--- src/rtl/rm_pkg.sv ---
// Shared constants for the ray job scheduler: camera bundle layout and FSM states.
package rm_pkg;

    localparam int unsigned CAM_W      = 27;
    localparam int unsigned CAM_FIELDS = 12;
    localparam int unsigned CAM_BITS   = CAM_W * CAM_FIELDS;

    // cam_in field offsets, eye_x at the LSBs
    localparam int unsigned EYE_X_OFF    = 0 * CAM_W;
    localparam int unsigned EYE_Y_OFF    = 1 * CAM_W;
    localparam int unsigned EYE_Z_OFF    = 2 * CAM_W;
    localparam int unsigned LOOK_1_1_OFF = 3 * CAM_W;
    localparam int unsigned LOOK_1_2_OFF = 4 * CAM_W;
    localparam int unsigned LOOK_1_3_OFF = 5 * CAM_W;
    localparam int unsigned LOOK_2_1_OFF = 6 * CAM_W;
    localparam int unsigned LOOK_2_2_OFF = 7 * CAM_W;
    localparam int unsigned LOOK_2_3_OFF = 8 * CAM_W;
    localparam int unsigned LOOK_3_1_OFF = 9 * CAM_W;
    localparam int unsigned LOOK_3_2_OFF = 10 * CAM_W;
    localparam int unsigned LOOK_3_3_OFF = 11 * CAM_W;

    typedef enum logic [1:0] {
        StIdle     = 2'd0,
        StDispatch = 2'd1,
        StDrain    = 2'd2
    } state_e;

endpackage

--- src/rtl/rr_arbiter.sv ---
// Round-robin one-hot grant: first set request at or above ptr_i, wrapping.
module rr_arbiter #(
    parameter int unsigned WIDTH = 4,
    parameter int unsigned PTR_W = (WIDTH > 1) ? $clog2(WIDTH) : 1
) (
    input  logic [WIDTH-1:0] req_i,
    input  logic [PTR_W-1:0] ptr_i,
    output logic [WIDTH-1:0] gnt_o,
    output logic [PTR_W-1:0] gnt_idx_o
);

    logic             found;
    logic [PTR_W-1:0] idx;

    always_comb begin
        gnt_o     = '0;
        gnt_idx_o = '0;
        found     = 1'b0;
        idx       = '0;
        for (int unsigned i = 0; i < WIDTH; i++) begin
            idx = PTR_W'((32'(ptr_i) + i) % WIDTH);
            if (!found && req_i[idx]) begin
                gnt_o[idx] = 1'b1;
                gnt_idx_o  = idx;
                found      = 1'b1;
            end
        end
    end

endmodule

--- src/rtl/ray_job_scheduler.sv ---
// Hands raster-order pixel jobs to raymarching cores and writes their results
// into the frame buffer.
module ray_job_scheduler
    import rm_pkg::*;
#(
    parameter int unsigned NUM_CORES = 4,
    parameter int unsigned H_RES     = 640,
    parameter int unsigned V_RES     = 480,
    parameter int unsigned CORDW     = 10
) (
    input  logic                      clk,
    input  logic                      reset,
    input  logic                      frame_start,
    input  logic [CAM_BITS-1:0]       cam_in,
    output logic [CAM_BITS-1:0]       cam_out,
    output logic [NUM_CORES-1:0]      job_valid,
    input  logic [NUM_CORES-1:0]      job_ready,
    output logic [CORDW-1:0]          job_x,
    output logic [CORDW-1:0]          job_y,
    input  logic [NUM_CORES-1:0]      res_valid,
    output logic [NUM_CORES-1:0]      res_ready,
    input  logic [NUM_CORES*CORDW-1:0] res_x,
    input  logic [NUM_CORES*CORDW-1:0] res_y,
    input  logic [NUM_CORES*16-1:0]   res_color,
    output logic                      fb_we,
    output logic [18:0]               fb_addr,
    output logic [15:0]               fb_data,
    output logic                      busy,
    output logic                      frame_done
);

    localparam int unsigned PTR_W = (NUM_CORES > 1) ? $clog2(NUM_CORES) : 1;
    localparam int unsigned OUT_W = $clog2(NUM_CORES + 1);

    state_e              state_q, state_d;
    logic [CAM_BITS-1:0] cam_q, cam_d;
    logic [CORDW-1:0]    x_q, x_d, y_q, y_d;
    logic [PTR_W-1:0]    job_ptr_q, job_ptr_d, res_ptr_q, res_ptr_d;
    logic [OUT_W-1:0]    out_q, out_d;
    logic                fb_we_q, fb_we_d;
    logic [18:0]         fb_addr_q, fb_addr_d;
    logic [15:0]         fb_data_q, fb_data_d;
    logic                done_q, done_d;

    logic [NUM_CORES-1:0] job_req, job_gnt, res_gnt;
    logic [PTR_W-1:0]     job_idx, res_idx;
    logic                 job_xfer, res_xfer, cnt_inc, cnt_dec;
    logic [CORDW-1:0]     sel_x, sel_y;
    logic [15:0]          sel_c;

    function automatic logic [PTR_W-1:0] next_ptr(logic [PTR_W-1:0] i);
        if (32'(i) == NUM_CORES - 1) return '0;
        return i + 1'b1;
    endfunction

    assign job_req = (state_q == StDispatch) ? job_ready : '0;

    rr_arbiter #(
        .WIDTH (NUM_CORES),
        .PTR_W (PTR_W)
    ) u_job_arb (
        .req_i     (job_req),
        .ptr_i     (job_ptr_q),
        .gnt_o     (job_gnt),
        .gnt_idx_o (job_idx)
    );

    rr_arbiter #(
        .WIDTH (NUM_CORES),
        .PTR_W (PTR_W)
    ) u_res_arb (
        .req_i     (res_valid),
        .ptr_i     (res_ptr_q),
        .gnt_o     (res_gnt),
        .gnt_idx_o (res_idx)
    );

    assign job_xfer = |(job_gnt & job_ready);
    assign res_xfer = |(res_gnt & res_valid);
    assign sel_x    = res_x[res_idx*CORDW +: CORDW];
    assign sel_y    = res_y[res_idx*CORDW +: CORDW];
    assign sel_c    = res_color[res_idx*16 +: 16];

    // Results landing in IDLE belong to no frame and must not disturb the count
    assign cnt_inc = job_xfer;
    assign cnt_dec = res_xfer && (state_q != StIdle);

    always_comb begin
        state_d   = state_q;
        cam_d     = cam_q;
        x_d       = x_q;
        y_d       = y_q;
        job_ptr_d = job_ptr_q;
        res_ptr_d = res_ptr_q;
        out_d     = out_q;
        fb_we_d   = res_xfer;
        fb_addr_d = fb_addr_q;
        fb_data_d = fb_data_q;
        done_d    = 1'b0;

        if (res_xfer) begin
            res_ptr_d = next_ptr(res_idx);
            fb_addr_d = 19'(sel_y) * 19'(H_RES) + 19'(sel_x);
            fb_data_d = sel_c;
        end
        if (job_xfer) begin
            job_ptr_d = next_ptr(job_idx);
        end

        if (cnt_inc && !cnt_dec) begin
            out_d = out_q + 1'b1;
        end else if (cnt_dec && !cnt_inc && (out_q != '0)) begin
            out_d = out_q - 1'b1;
        end

        unique case (state_q)
            StIdle: begin
                if (frame_start) begin
                    state_d = StDispatch;
                    cam_d   = cam_in;
                    x_d     = '0;
                    y_d     = '0;
                end
            end
            StDispatch: begin
                if (job_xfer) begin
                    if (x_q == CORDW'(H_RES - 1)) begin
                        x_d = '0;
                        if (y_q == CORDW'(V_RES - 1)) begin
                            y_d     = '0;
                            state_d = StDrain;
                        end else begin
                            y_d = y_q + 1'b1;
                        end
                    end else begin
                        x_d = x_q + 1'b1;
                    end
                end
            end
            StDrain: begin
                // Done lines up with the fb_we of the last result
                if (out_d == '0) begin
                    state_d = StIdle;
                    done_d  = 1'b1;
                end
            end
            default: state_d = StIdle;
        endcase
    end

    always_ff @(posedge clk or negedge reset) begin
        if (!reset) begin
            state_q   <= StIdle;
            cam_q     <= '0;
            x_q       <= '0;
            y_q       <= '0;
            job_ptr_q <= '0;
            res_ptr_q <= '0;
            out_q     <= '0;
            fb_we_q   <= 1'b0;
            fb_addr_q <= '0;
            fb_data_q <= '0;
            done_q    <= 1'b0;
        end else begin
            state_q   <= state_d;
            cam_q     <= cam_d;
            x_q       <= x_d;
            y_q       <= y_d;
            job_ptr_q <= job_ptr_d;
            res_ptr_q <= res_ptr_d;
            out_q     <= out_d;
            fb_we_q   <= fb_we_d;
            fb_addr_q <= fb_addr_d;
            fb_data_q <= fb_data_d;
            done_q    <= done_d;
        end
    end

    assign cam_out    = cam_q;
    assign job_valid  = job_gnt;
    assign res_ready  = res_gnt;
    assign job_x      = x_q;
    assign job_y      = y_q;
    assign fb_we      = fb_we_q;
    assign fb_addr    = fb_addr_q;
    assign fb_data    = fb_data_q;
    assign busy       = (state_q != StIdle);
    assign frame_done = done_q;

endmodule

--- config.mk ---
export PLATFORM = ihp-sg13g2
export DESIGN_NAME = ray_job_scheduler
export DESIGN_NICKNAME = d
export VERILOG_FILES = /design/src/rtl/rm_pkg.sv /design/src/rtl/rr_arbiter.sv /design/src/rtl/ray_job_scheduler.sv
export SDC_FILE = /design/constraint.sdc
export NUM_CORES = 1
export LEC_CHECK = 0
export BUFFER_PORTS_ARGS = -buffer_cell sg13g2_buf_2
export CAP_MARGIN = 5
export CORE_UTILIZATION = 45
export CTS_CLUSTER_DIAMETER = 150
export CTS_CLUSTER_SIZE = 7
export DETAILED_ROUTE_END_ITERATION = 12
export PLACE_DENSITY_LB_ADDON = 0.3
export SYNTH_ARGS = -nofsm -noshare
export SYNTH_HDL_FRONTEND = slang
export SYNTH_SLANG_ARGS = --single-unit
--- constraint.sdc ---
create_clock -name clk -period 4.8 [get_ports clk]
set_input_delay 1.44 -clock clk [delete_from_list [all_inputs] [get_ports clk]]
set_output_delay 1.44 -clock clk [all_outputs]
set_load 0.01 [all_outputs]
; ---- Yosys cells after proc, flatten, opt, wreduce, memory -nomap -nowiden
; Cells that the tools add are included.
[word_totals]
register_bits = 390
input_bits = 479
out_inout_bits = 390
[classes]
add_sub_neg = 13
n_mul = 2
order_cmp = 16
n_eq_ne = 11
n_shift = 3
n_mux = 81
n_bitwise = 8
n_reduce_logical = 37
[op_table]
columns = op, n
row1 = $shiftx A40 B7 Y10, 2
row2 = $shiftx A64 B7 Y16, 1
row3 = $mux W10, 6
row4 = $pmux W10 S2, 2
row5 = $mux W4, 9
row6 = $mux W2, 17
row7 = $mux W1, 28
row8 = $lt A2 B3 Y1 const B, 8
row9 = $or A4 B4 Y4, 6
row10 = $add A10 B1 Y10 const B, 2
row11 = $add A19 B10 Y19, 1
row12 = $logic_and A1 B1 Y1, 18
row13 = $bmux W1 S2, 8
row14 = $demux W1 S2, 8
row15 = $ge A2 B1 Y1 const B, 8
row16 = $mul A10 B3 Y12 const B, 1
row17 = $eq A10 B10 Y1 const B, 1
row18 = $eq A10 B9 Y1 const B, 1
row19 = $add A2 B1 Y2 const B, 4
row20 = $add A2 B2 Y2 const B, 4
row21 = $and A4 B4 Y4, 2
row22 = $logic_not A1 Y1, 8
row23 = $reduce_or A4 Y1, 2
row24 = $eq A2 B2 Y1 const B, 3
row25 = 16 further kinds, 21

; ---- Logic depth before layout (Yosys ltp)
; Gate-level depths: netlist (run 1).
[logic_depth]
depth_word = 24
ltp_mapped = 17
mapped_depth_nobuf = 12

; ---- Hierarchy
; Synthesis (run 1) repeated with hierarchy kept, for this count alone.
[unflattened]
cells_unflattened = 1223
area_unflattened_um2 = 31098.3
[by_module_without_submodules]
columns = module, instances, cells_each, area_each_um2, seq_area_each_um2
row1 = ray_job_scheduler, 1, 1161, 30474.2, 19105.6
row2 = rr_arbiter (u_job_arb), 1, 31, 326.5, 0.0
row3 = rr_arbiter (u_res_arb), 1, 31, 297.6, 0.0

; ---- Least setup slack after synthesis (run 1)
; No wires, ideal clock.
[synth_path]
kind = input port to output port
start = input port res_valid[1]
end = output port res_ready[3]
t_arrival_ps = 2710
setup_slack_ps = 650
cell_stages = 9
path_buffers = 5
path_cell_list = buf_4 or2_1 a21oi_2 nor3_2 buf_8 buf_4 buf_1 buf_1 and2_1
[synth_via]
elab_chain_len = 12
elab_cells_between_ends = 24
classes_between = mux (15) / bitwise (3) / reduce/logical (6)
[synth_rtl]
columns = element, line
row1 = "start, declared", ray_job_scheduler.sv:20  ; input logic [NUM_CORES-1:0] res_valid,
row2 = $bmux W1 S2, rr_arbiter.sv:22  ; if (!found && req_i[idx]) begin
row3 = $mux W1 (implied by the code), rr_arbiter.sv:22
row4 = $mux W1, rr_arbiter.sv:22
row5 = $logic_not A1 Y1, rr_arbiter.sv:22
row6 = $logic_and A1 B1 Y1, rr_arbiter.sv:22
row7 = $mux W1, rr_arbiter.sv:22
row8 = $logic_not A1 Y1, rr_arbiter.sv:22
row9 = $logic_and A1 B1 Y1, rr_arbiter.sv:22
row10 = $mux W1, rr_arbiter.sv:22
row11 = $logic_not A1 Y1, rr_arbiter.sv:22
row12 = $logic_and A1 B1 Y1, rr_arbiter.sv:22
row13 = $mux W4 (*), rr_arbiter.sv:22
row14 = "end, declared", ray_job_scheduler.sv:21  ; output logic [NUM_CORES-1:0] res_ready,
; Every way passes the cells marked *; elsewhere a longest branch is shown, timed or not. The select of a mux whose other input is x is not followed.

; ---- Worst setup path after layout (run 1)
; Same ends and word-level chain as after synthesis.

==> metrics.md, run 1 <==
| Metric | Value |
|---|---|
| Clock buffer count from CTS | 65 |
| Final worst setup slack | 905.6 ps |
| H-tree levels | 3 |
| Dpl hpwl | 81470 µm |
| Final Cycle Share | 81.13% |
| Iteration-0 DRC Markers | 730 |
| # Max-Cap Violations | 0 |
| Synth area leader | dfrbpq_1 |
| Yosys cell types | 35 |
| Worst EP arrival | 2450 ps |
| Global-route usage over all layers | 12.87% |
| Clk pwr share | 18.5% |
| Core Region | around 0.07 mm² |
| Area fraction of the dominant cell type after synthesis | 59.59% |
| Tap cells | 0 |
| Clock Sinks | 390 |
| Wl on Metal2 | between 40000 and 50000 µm |
| Final setup vio count | 0 |
| Ant. Diodes | 0 |
| Synthesis-stage register bit count | 390 |
| Layout Nets | 2824 |
| Largest net degree at the start of global routing | 9 |
| DRC violation count after routing | 0 |
| Die Area | 0.09116 mm² |
| Mean Syn Cell Area | 24.11 µm² |
| First-pass GRT wire length | 130400 µm |
| Worst-case clock skew | 9.841 ps |
| Total iterations of the first detailed-routing run | 6 |
| Bufs on Longest Clock Path | 3 |
| DR WL/cell | 40.98 µm |
| Synth warnings | 1 |
| Most frequent CP cell | buf_2 |
| Initial Util | 45.49% |
| CP Capture Type | primary output |
| DRT Wirelength | 96050 µm |
| Leak | 2085 nW |
| Pint | 0.01102 W |
| Fin crit period | around 4000 ps |
| Power Dens Cells | about 350 mW/mm² |
| Hold Fails Final Rpt | 0 |
| Part of the power in registers | 47.6% |
| DR vias/cell | 6.169 |
| Pre-CTS WS | 672.1 ps |
| Crit-path cells | buf_2 -> or2_1 -> a21oi_2 -> nor3_2 -> buf_8 -> and2_1 -> buf_2 |
| Setup crit start kind | input port |
| Hold Path Class | register to register |
| Ports | 869 |
| FMAX | 256.8 MHz |
| Sequential area share after synthesis | about three fifths |
| Max-fanout violation count | 0 |
| Gate power share | 33.8% |
| Required @ worst endpoint | 3360 ps |
| Reg2Reg Setup Slack | between 1500 and 2000 ps |
| Postcts setup bufs | 0 |
| Root Buffer | buf_8 |
| WL Metal4 | 2226 µm |
| Post-Synthesis Cells | 1330 |
| Grt total ovfl | 0 |
| Worst skew pair latency | 350 ps |
| TritonCTS clock tree | built |
| GPL Wtd Cong | 0.6067 |
| CP max stage cell | nor3_2 |
| Net Switching | 0.004053 W |
| RSZ-0062 raised after global routing | no |
| Routed via count | 14460 |
| Overall die width | 301.9 µm |
| Height of the die | 301.9 µm |
| Crit Path Max Fanout | 8 |
| Critical path class | input port to primary output |
| Switching Share | 26.89% |
| Synth area leaders | dfrbpq_1, mux2_1, mux4_1 |
| Share of cells above drive strength 1 | 40.36% |
| Post-CTS sizing | 0 |
| Clock transition at path regs | 30 ps |
| Status | finished clean |
| Post-synth net total | 1809 |
| Hold_buf cts | 0 |
| Final Util | around three fifths |
| Least-Margin Pin Slew | 426.1 ps |
| Setup_tns | 0 ps |
| IO Port Bufs | 868 |
| Area growth, synth to finish | 34.48% |
| Slowest stage delay, CP | 350 ps |
| Peak supply drop | 6.346 mV |
| Number of global-route vias before repair | 15310 |
| ANT nets after route | 0 |
| Fin. max-slew vios | 0 |
| WL Metal3 | about 47000 µm |
| Antenna violations before repair | 0 |
| Netlist Area Pre-Place | 0.03206 mm² |
| Worst slew margin | 83.01% |
| FP Rows | 70 |
==> path summary, 6_finish.rpt <==
kind / from / to / depth (start not counted)
worst max-delay path: res_valid[1] / res_ready[3] / 7
worst min-delay path: fb_addr[15] / fb_addr[15] / 2
worst max register to register: res_ptr_q[1] / fb_addr[17] / 15
worst min register to register: fb_addr[15] / fb_addr[15] / 2
max in group asynchronous: reset / job_x[1] / 5
min in group asynchronous: reset / cam_out[248] / 1
==> synth_stat cells, drive strengths merged <==
cell and count:
dfrbpq 390, mux2 369, buf 89, nand2 73, nor2 57, inv 45
o21ai 44, mux4 31, a21oi 27, xnor2 22, a22oi 21, a21o 19
nand3 19, and2 18, nor3 17, xor2 17, a221oi 13, nand2b 10
nand3b 9, nor4 7, or2 7, nor2b 6, and4 5, nand4 5
or3 4, or4 4, and3 2
==> cells in the final DEF, fill, tap and decap left out, types with 7 or more instances in the layout <==
cell type / count
xor2_1: 17
xnor2_1: 22
a21o_1: 19
o21ai_1: 44
a22oi_1: 21
inv_1: 45
buf_8: 10
and2_1: 18
nand3_1: 19
mux4_1: 31
dfrbpq_1: 390
a221oi_1: 13
nor3_1: 15
or2_1: 7
buf_16: 56
buf_1: 165
a21oi_1: 25
nor2_1: 55
nand2_1: 72
buf_2: 871
nand2b_1: 10
mux2_1: 369
nand3b_1: 9
==> power by group through the flow <==
stage	Sequential [W]	Combinational [W]	Clock, W
after floorplan	0.00737	0.00263	0
after global placement	0.00714	0.00501	0
after detailed placement	0.00719	0.00504	0
after CTS	0.00717	0.00509	0.00279
after global routing	0.00729	0.00545	0.00291
final	0.00718	0.00510	0.00279
==> final cells by class <==
class / instances / area, µm²
Clock buffer: 65 / 2752
Clock inverter: 1 / 7.258
Fill cell: 3331 / 27370
Inverter: 45 / 244.9
Multi-Input combinational cell: 806 / 11890
Sequential cell: 390 / 19110
Timing Repair Buffer: 1037 / 9123
==> stage by stage <==
stage,hold slack [ps],std cells,total power (W),instance area [µm²]
4_1_cts,284.4,2344,0.01505,43120
3_5_place_dp,276.7,2278,0.01223,40360
2_1_floorplan,286.4,1330,0.009994,32060
6_report,281.5,2344,0.01507,43120
3_3_place_gp,276.0,2278,0.01215,40360
5_1_grt,295.2,2344,0.01565,43120
==> registers in the layout, summed over array words and instances, names as in the netlist, 3 cells and up <==
| register | cells |
|---|---|
| fb_data | 16 |
| fb_addr | 19 |
| out_q | 3 |
| job_x | 10 |
| job_y | 10 |
| cam_out | 324 |
==> kinds of logic after synthesis <==
kind of cell / share of synthesized area, %
mux: 24.56
flops: 59.59
simple gates: 6.643
buf+inv: 3.344
compound gates: 4.095
xor+xnor: 1.766
==> critical path: cells and delay by family <==
family | cells | cell delay, ps
buf+inv | 3 | 380
compound gates | 1 | 70
simple gates | 3 | 550
==> layer usage <==
metal / vias up / track usage, % / share of wire (%)
Metal1: 7106 / - / -
Metal2: 7025 / 29.58 / 49
Metal3: 325 / 22.39 / 49
Metal4: 4 / 0.1216 / 2.3
Metal5: - / 0 / 0.037
(Power assumes the default switching activity.)
==> run 2: changes to the inputs <==
- clock period: 4.8 -> 3.8 ns (I/O delays scaled with it)
==> metrics.md, run 2 (synthesis results as in run 1) <==
| Metric | Value |
|---|---|
| Post-placement cell area | 0.04044 mm² (was 0.04036 mm²) |
| Reg2reg start | res_ptr_q[1] (unchanged) |
| Height of the die | 301.9 µm (unchanged) |
| Root Buffer | buf_8 (unchanged) |
| DRC violation count after routing | 0 (unchanged) |
| Die Area | 0.09116 mm² (unchanged) |
| Area growth, synth to finish | 34.73% (was 34.48%) |
| Final setup vio count | 0 (unchanged) |
| Grt total ovfl | 0 (unchanged) |
| Total iterations of the first detailed-routing run | 4 (was 6) |
| Number of global-route vias before repair | 15430 (was 15310) |
| Cell area after layout | 0.04320 mm² (was 0.04312 mm²) |
| Hold Fails Final Rpt | 0 (unchanged) |
| RSZ-0062 raised after global routing | no (unchanged) |
| Setup_tns | 0 ps (unchanged) |
| Worst-case clock skew | 11.10 ps (was 9.841 ps) |
| Crit Path Max Fanout | 8 (unchanged) |
| Setup crit start kind | input port (unchanged) |
| Worst skew pair latency | 350 ps (about the same) |
| Ant. Diodes | 0 (unchanged) |
| Post-CTS sizing | 0 (unchanged) |
| Hold path depth | 2 (unchanged) |
| Pre-CTS WS | 237.9 ps (was 672.1 ps) |
| Share of cells above drive strength 1 | 40.47% (was 40.36%) |
| Required @ worst endpoint | 2660 ps (was 3360 ps) |
| CP Capture Type | primary output (unchanged) |
| Antenna violations before repair | 0 (unchanged) |
| Power Dens Cells | 441.5 mW/mm² (was 349.6 mW/mm²) |
| Largest net degree at the start of global routing | 9 (unchanged) |
| Commonest non-fill, non-tap cell in the layout | buf_2 (unchanged) |
| Least-Margin Pin Slew | 386.1 ps (was 426.1 ps) |
| Ports | 869 (unchanged) |
| # Max-Cap Violations | 0 (unchanged) |
| H-tree levels | 3 (unchanged) |
| IO Port Bufs | 868 (unchanged) |
| Global-route usage over all layers | 13.00% (was 12.87%) |
| DRT Wirelength | 97160 µm (was 96050 µm) |
| Overall die width | 301.9 µm (unchanged) |
| Final worst setup slack | 429.7 ps (was 905.6 ps) |
| Critical path class | input port to primary output (unchanged) |
| Initial Util | 45.49% (unchanged) |
| Leak | 2082 nW (was 2085 nW) |
| Peak supply drop | 8.647 mV (was 6.346 mV) |
| FMAX | between 200 and 300 MHz |
| Max-fanout violation count | 0 (unchanged) |
| Largest register FFs | 324 (unchanged) |
| Tap cells | 0 (unchanged) |
| Clock Sinks | 390 (unchanged) |
| First-pass GRT wire length | 131800 µm (was 130400 µm) |
| Routed via count | 14770 (was 14460) |
| Bufs on Longest Clock Path | 3 (unchanged) |
| Hold_buf cts | 0 (unchanged) |
| Fin. max-slew vios | 0 (unchanged) |
| DR WL/cell | 41.34 µm (was 40.98 µm) |
| Worst slew margin | 84.60% (was 83.01%) |
| Reg2Reg Setup Slack | 1050 ps (was 1790 ps) |
| Final Util | 61.29% (was 61.17%) |
| DR vias/cell | 6.286 (was 6.169) |
| Postcts setup bufs | 0 (unchanged) |
| Iteration-0 DRC Markers | 841 (was 730) |
| Dpl hpwl | 82420 µm (was 81470 µm) |
| Layout Nets | 2830 (was 2824) |
| Hold_sp | fb_addr[15] (unchanged) |
| Final Cycle Share | 88.69% |
| Worst reg2reg endpoint | fb_addr[16] (was fb_addr[17]) |
| GPL Wtd Cong | 0.6011 (was 0.6067) |
| Final hold slack | 280.5 ps (was 281.5 ps) |
| Leading cell types in the layout, fill and taps excluded | buf_2, dfrbpq_1, mux2_1 (unchanged) |
| ANT nets after route | 0 (unchanged) |
| Hold EP | fb_addr[15] (unchanged) |
| Worst EP arrival | 2230 ps (was 2450 ps) |
| Clock transition at path regs | 30 ps (about the same) |
| TritonCTS clock tree | built (unchanged) |
| Hold Path Class | register to register (unchanged) |
| Fin crit period | 3370 ps |
| Clock buffer count from CTS | 65 (unchanged) |
| FP Rows | 70 (unchanged) |
| Worst r2r path cells | 16 (was 15) |
| Status | finished clean (unchanged) |
| Core Region | 0.07049 mm² (unchanged) |
==> run 2: how the worst max path moves through the flow <==
stage | to | from | slack [ps] | cells after the start
floorplan | res_ready[3] | res_valid[1] | 250 | 9
finish | res_ready[3] | res_valid[0] | 430 | 9
global placement | fb_addr[17] | res_valid[0] | 350 | 14
CTS | res_ready[3] | res_valid[0] | 430 | 9
detailed placement | fb_addr[14] | res_valid[0] | 240 | 14
global route | res_ready[3] | res_valid[0] | 350 | 9
==> run 2: metal layers <==
layer | GRT usage, % | wire (µm) | vias up
Metal5 | 0 | 34 | -
Metal4 | 0.03275 | 2185 | 4
Metal3 | 22.78 | 47480 | 348
Metal2 | 29.76 | 47460 | 7305
Metal1 | - | - | 7114
==> run 2: power by group <==
group,internal (W),switching (W)
combinational,0.00330,0.00318
clock,0.00230,0.00122
sequential,0.00833,0.000740
total,0.0139,0.00514
==> run 2: worst max-delay path, cell delays in order <==
cell      delay (ps)
buf_2             80
nand2b_1         100
nor2_2            60
nor3_2           180
buf_8            150
buf_8            100
buf_1            180
and2_1           140
buf_2             90
==> run 2: area by class of cell <==
cell class | count | area [µm²]
fillers | 3329 | 27290
flip-flops and latches | 390 | 19110
multi-input cells | 806 | 11890
repair buffers | 1043 | 9204
clock buffers | 65 | 2752
inverters | 45 | 244.9
clock inverters | 1 | 7.258
==> run 2: through the flow <==
stage                     total power, W  cells
final                            0.01907   2350
after global routing             0.01980   2350
after floorplan                  0.01262   1330
after global placement           0.01537   2284
after CTS                        0.01905   2350
after detailed placement         0.01549   2284
==> run 3: changes to the inputs <==
- PLACE_DENSITY: default -> 0.77
- PLACE_DENSITY_LB_ADDON: 0.3 -> default
==> metrics.md, run 3 (synthesis results as in run 1) <==
| Metric | Value |
|---|---|
| Postcts setup bufs | 0 (unchanged) |
| Worst r2r path cells | 14 (was 16) |
| Layout Nets | 2831 (was 2830) |
| Root Buffer | buf_8 (unchanged) |
| Area occupied by multi-input gates | 0.01189 mm² (unchanged) |
| Hold Fails Final Rpt | 0 (unchanged) |
| DR vias/cell | 6.318 (was 6.286) |
| Iteration-0 DRC Markers | 959 (was 841) |
| Final setup vio count | 0 (unchanged) |
| Ant. Diodes | 0 (unchanged) |
| First-pass GRT wire length | 131100 µm (was 131800 µm) |
| Pint | 0.01393 W (about the same) |
| Post-placement cell area | 0.04041 mm² (was 0.04044 mm²) |
| Switching Share | 27.24% (was 26.94%) |
| Core Region | 0.07049 mm² (unchanged) |
| Leading cell types in the layout, fill and taps excluded | buf_2, dfrbpq_1, mux2_1 (unchanged) |
| Crit-path cells | buf_2 -> or2_1 -> a21oi_2 -> nor3_2 -> buf_2 -> buf_1 -> mux4_1 -> o21ai_1 -> a21oi_1 -> a221oi_1 -> o21ai_1 -> a221oi_1 -> xor2_1 -> a21oi_1 (was buf_2 -> nand2b_1 -> nor2_2 -> nor3_2 -> buf_8 -> buf_8 -> buf_1 -> and2_1 -> buf_2) |
| FP Rows | 70 (unchanged) |
| Fin crit period | 3475 ps (was 3370 ps) |
| Largest net degree at the start of global routing | 9 (unchanged) |
| Height of the die | 301.9 µm (unchanged) |
| Crit Path Max Fanout | 8 (unchanged) |
| Area growth, synth to finish | 34.64% (was 34.73%) |
| Least-Margin Pin Slew | 443.2 ps (was 386.1 ps) |
| Hold path depth | 2 (unchanged) |
| Clock buffer count from CTS | 65 (unchanged) |
| Worst skew pair latency | 360 ps (was 350 ps) |
| Antenna violations before repair | 0 (unchanged) |
| Routed via count | 14850 (was 14770) |
| Slowest stage delay, CP | 370 ps (was 180 ps) |
| Largest register FFs | 324 (unchanged) |
| Gate power share | 34.2% (was 34.0%) |
| Hold_buf cts | 0 (unchanged) |
| Ports | 869 (unchanged) |
| FMAX | 287.8 MHz (was 296.7 MHz) |
| Worst slew margin | 82.32% (was 84.60%) |
| Clk pwr share | 18.4% (was 18.5%) |
| Power Dens Cells | 443.4 mW/mm² (was 441.5 mW/mm²) |
| Reg2Reg Setup Slack | 780 ps (was 1050 ps) |
| Max-fanout violation count | 0 (unchanged) |
| Final Cycle Share | 91.44% (was 88.69%) |
| IO Port Bufs | 868 (unchanged) |
| Clock transition at path regs | 30 ps (about the same) |
| Status | finished clean (unchanged) |
| Leak | 2088 nW (was 2082 nW) |
| Cell area after layout | 0.04317 mm² (was 0.04320 mm²) |
| Hold Path Class | register to register (unchanged) |
| Worst EP arrival | 3700 ps (was 2230 ps) |
| ANT nets after route | 0 (unchanged) |
| # Max-Cap Violations | 0 (unchanged) |
| GPL Wtd Cong | 0.6156 (was 0.6011) |
| Number of global-route vias before repair | 15380 (was 15430) |
| Peak supply drop | 6.682 mV (was 8.647 mV) |
| Clock Sinks | 390 (unchanged) |
| Share of cells above drive strength 1 | 40.49% (was 40.47%) |
| Part of the power in registers | 47.4% (was 47.6%) |
| Hold EP | fb_addr[12] (was fb_addr[15]) |
| Critical path class | input port to register (was input port to primary output) |
| Reg2reg start | res_ptr_q[1] (unchanged) |
| Bufs on Longest Clock Path | 3 (unchanged) |
| Grt total ovfl | 0 (unchanged) |
| DRC violation count after routing | 0 (unchanged) |
| Post-CTS sizing | 0 (unchanged) |
| Setup crit start kind | input port (unchanged) |
| CP max stage cell | mux4_1 (was nor3_2) |
| TritonCTS clock tree | built (unchanged) |
| Dpl hpwl | 80950 µm (was 82420 µm) |
| Setup_tns | 0 ps (unchanged) |
| Worst-case clock skew | 9.485 ps (was 11.10 ps) |
| Storage element area | 0.01911 mm² (unchanged) |
| Commonest non-fill, non-tap cell in the layout | buf_2 (unchanged) |
| Global-route usage over all layers | 12.91% (was 13.00%) |
| Required @ worst endpoint | 4020 ps (was 2660 ps) |
| CP Capture Type | register (was primary output) |
| RSZ-0062 raised after global routing | no (unchanged) |
| Tap cells | 0 (unchanged) |
| Worst reg2reg endpoint | fb_addr[17] (was fb_addr[16]) |
| Total iterations of the first detailed-routing run | 5 (was 4) |
| Fin. max-slew vios | 0 (unchanged) |
| Fill count | 3308 (was 3329) |
| Hold_sp | fb_addr[12] (was fb_addr[15]) |
| DRT Wirelength | 96640 µm (was 97160 µm) |
| Initial Util | 45.49% (unchanged) |
| H-tree levels | 3 (unchanged) |
| Net Switching | 0.005215 W (was 0.005139 W) |
| Overall die width | 301.9 µm (unchanged) |
| DR WL/cell | 41.11 µm (was 41.34 µm) |
| Die Area | 0.09116 mm² (unchanged) |
[run 3: cell count changes in the layout (fill, tap and decap cells not counted)]
cell | previous run | this run
buf_8 | 12 | 9
buf_2 | 874 | 877
buf_4 | 0 | 1
[run 3: through the flow]
step	hold WS [ps]	setup WS, ps	utilization [%]	std cells	total power, W
3_3_place_gp	271.9	153.8	57.33	2285	0.01534
5_1_grt	306.6	193.0	61.25	2351	0.01982
3_5_place_dp	277.5	13.46	57.33	2285	0.01550
2_1_floorplan	286.4	250.3	-	1330	0.01262
4_1_cts	285.1	411.3	61.25	2351	0.01907
6_report	281.4	325.2	61.25	2351	0.01914
[run 3: area by class of cell]
cell class	instances	share of cell area (%)
clock inverters	1	0.01681
inverters	45	0.5674
repair buffers	1044	21.25
clock buffers	65	6.376
flip-flops and latches	390	44.25
multi-input cells	806	27.53
[run 3: worst max-delay path: cells and delay by family]
kind | cells | cell delay [ps]
compound gates | 7 | 1030
buf+inv | 3 | 560
xor+xnor | 1 | 170
mux | 1 | 370
simple gates | 2 | 410
[run 3: worst max path at each step]
stage,depth (start not counted),slack (ps),to,startpoint
2_1_floorplan,9,250,res_ready[3],res_valid[1]
5_1_grt,14,190,fb_addr[17],res_valid[1]
3_3_place_gp,14,150,fb_addr[17],res_valid[0]
3_5_place_dp,14,10,fb_addr[17],res_valid[0]
4_1_cts,14,410,fb_addr[17],res_valid[0]
6_report,14,330,fb_addr[17],res_valid[1]
[run 3: power by group through the flow]
stage                     Combinational [W]  Sequential (W)  Clock, W
after floorplan                     0.00332         0.00930         0
after global placement              0.00634         0.00900         0
after detailed placement            0.00643         0.00907         0
after CTS                           0.00651         0.00905   0.00352
after global routing                0.00695         0.00920   0.00367
final                               0.00655         0.00907   0.00353
[run 3: routing by layer]
layer,global-route usage [%],up-vias,wire length (µm)
Metal5,0,-,13
Metal4,0.3088,2,2803
Metal3,21.59,421,45570
Metal2,30.55,7313,48260
Metal1,-,7118,-
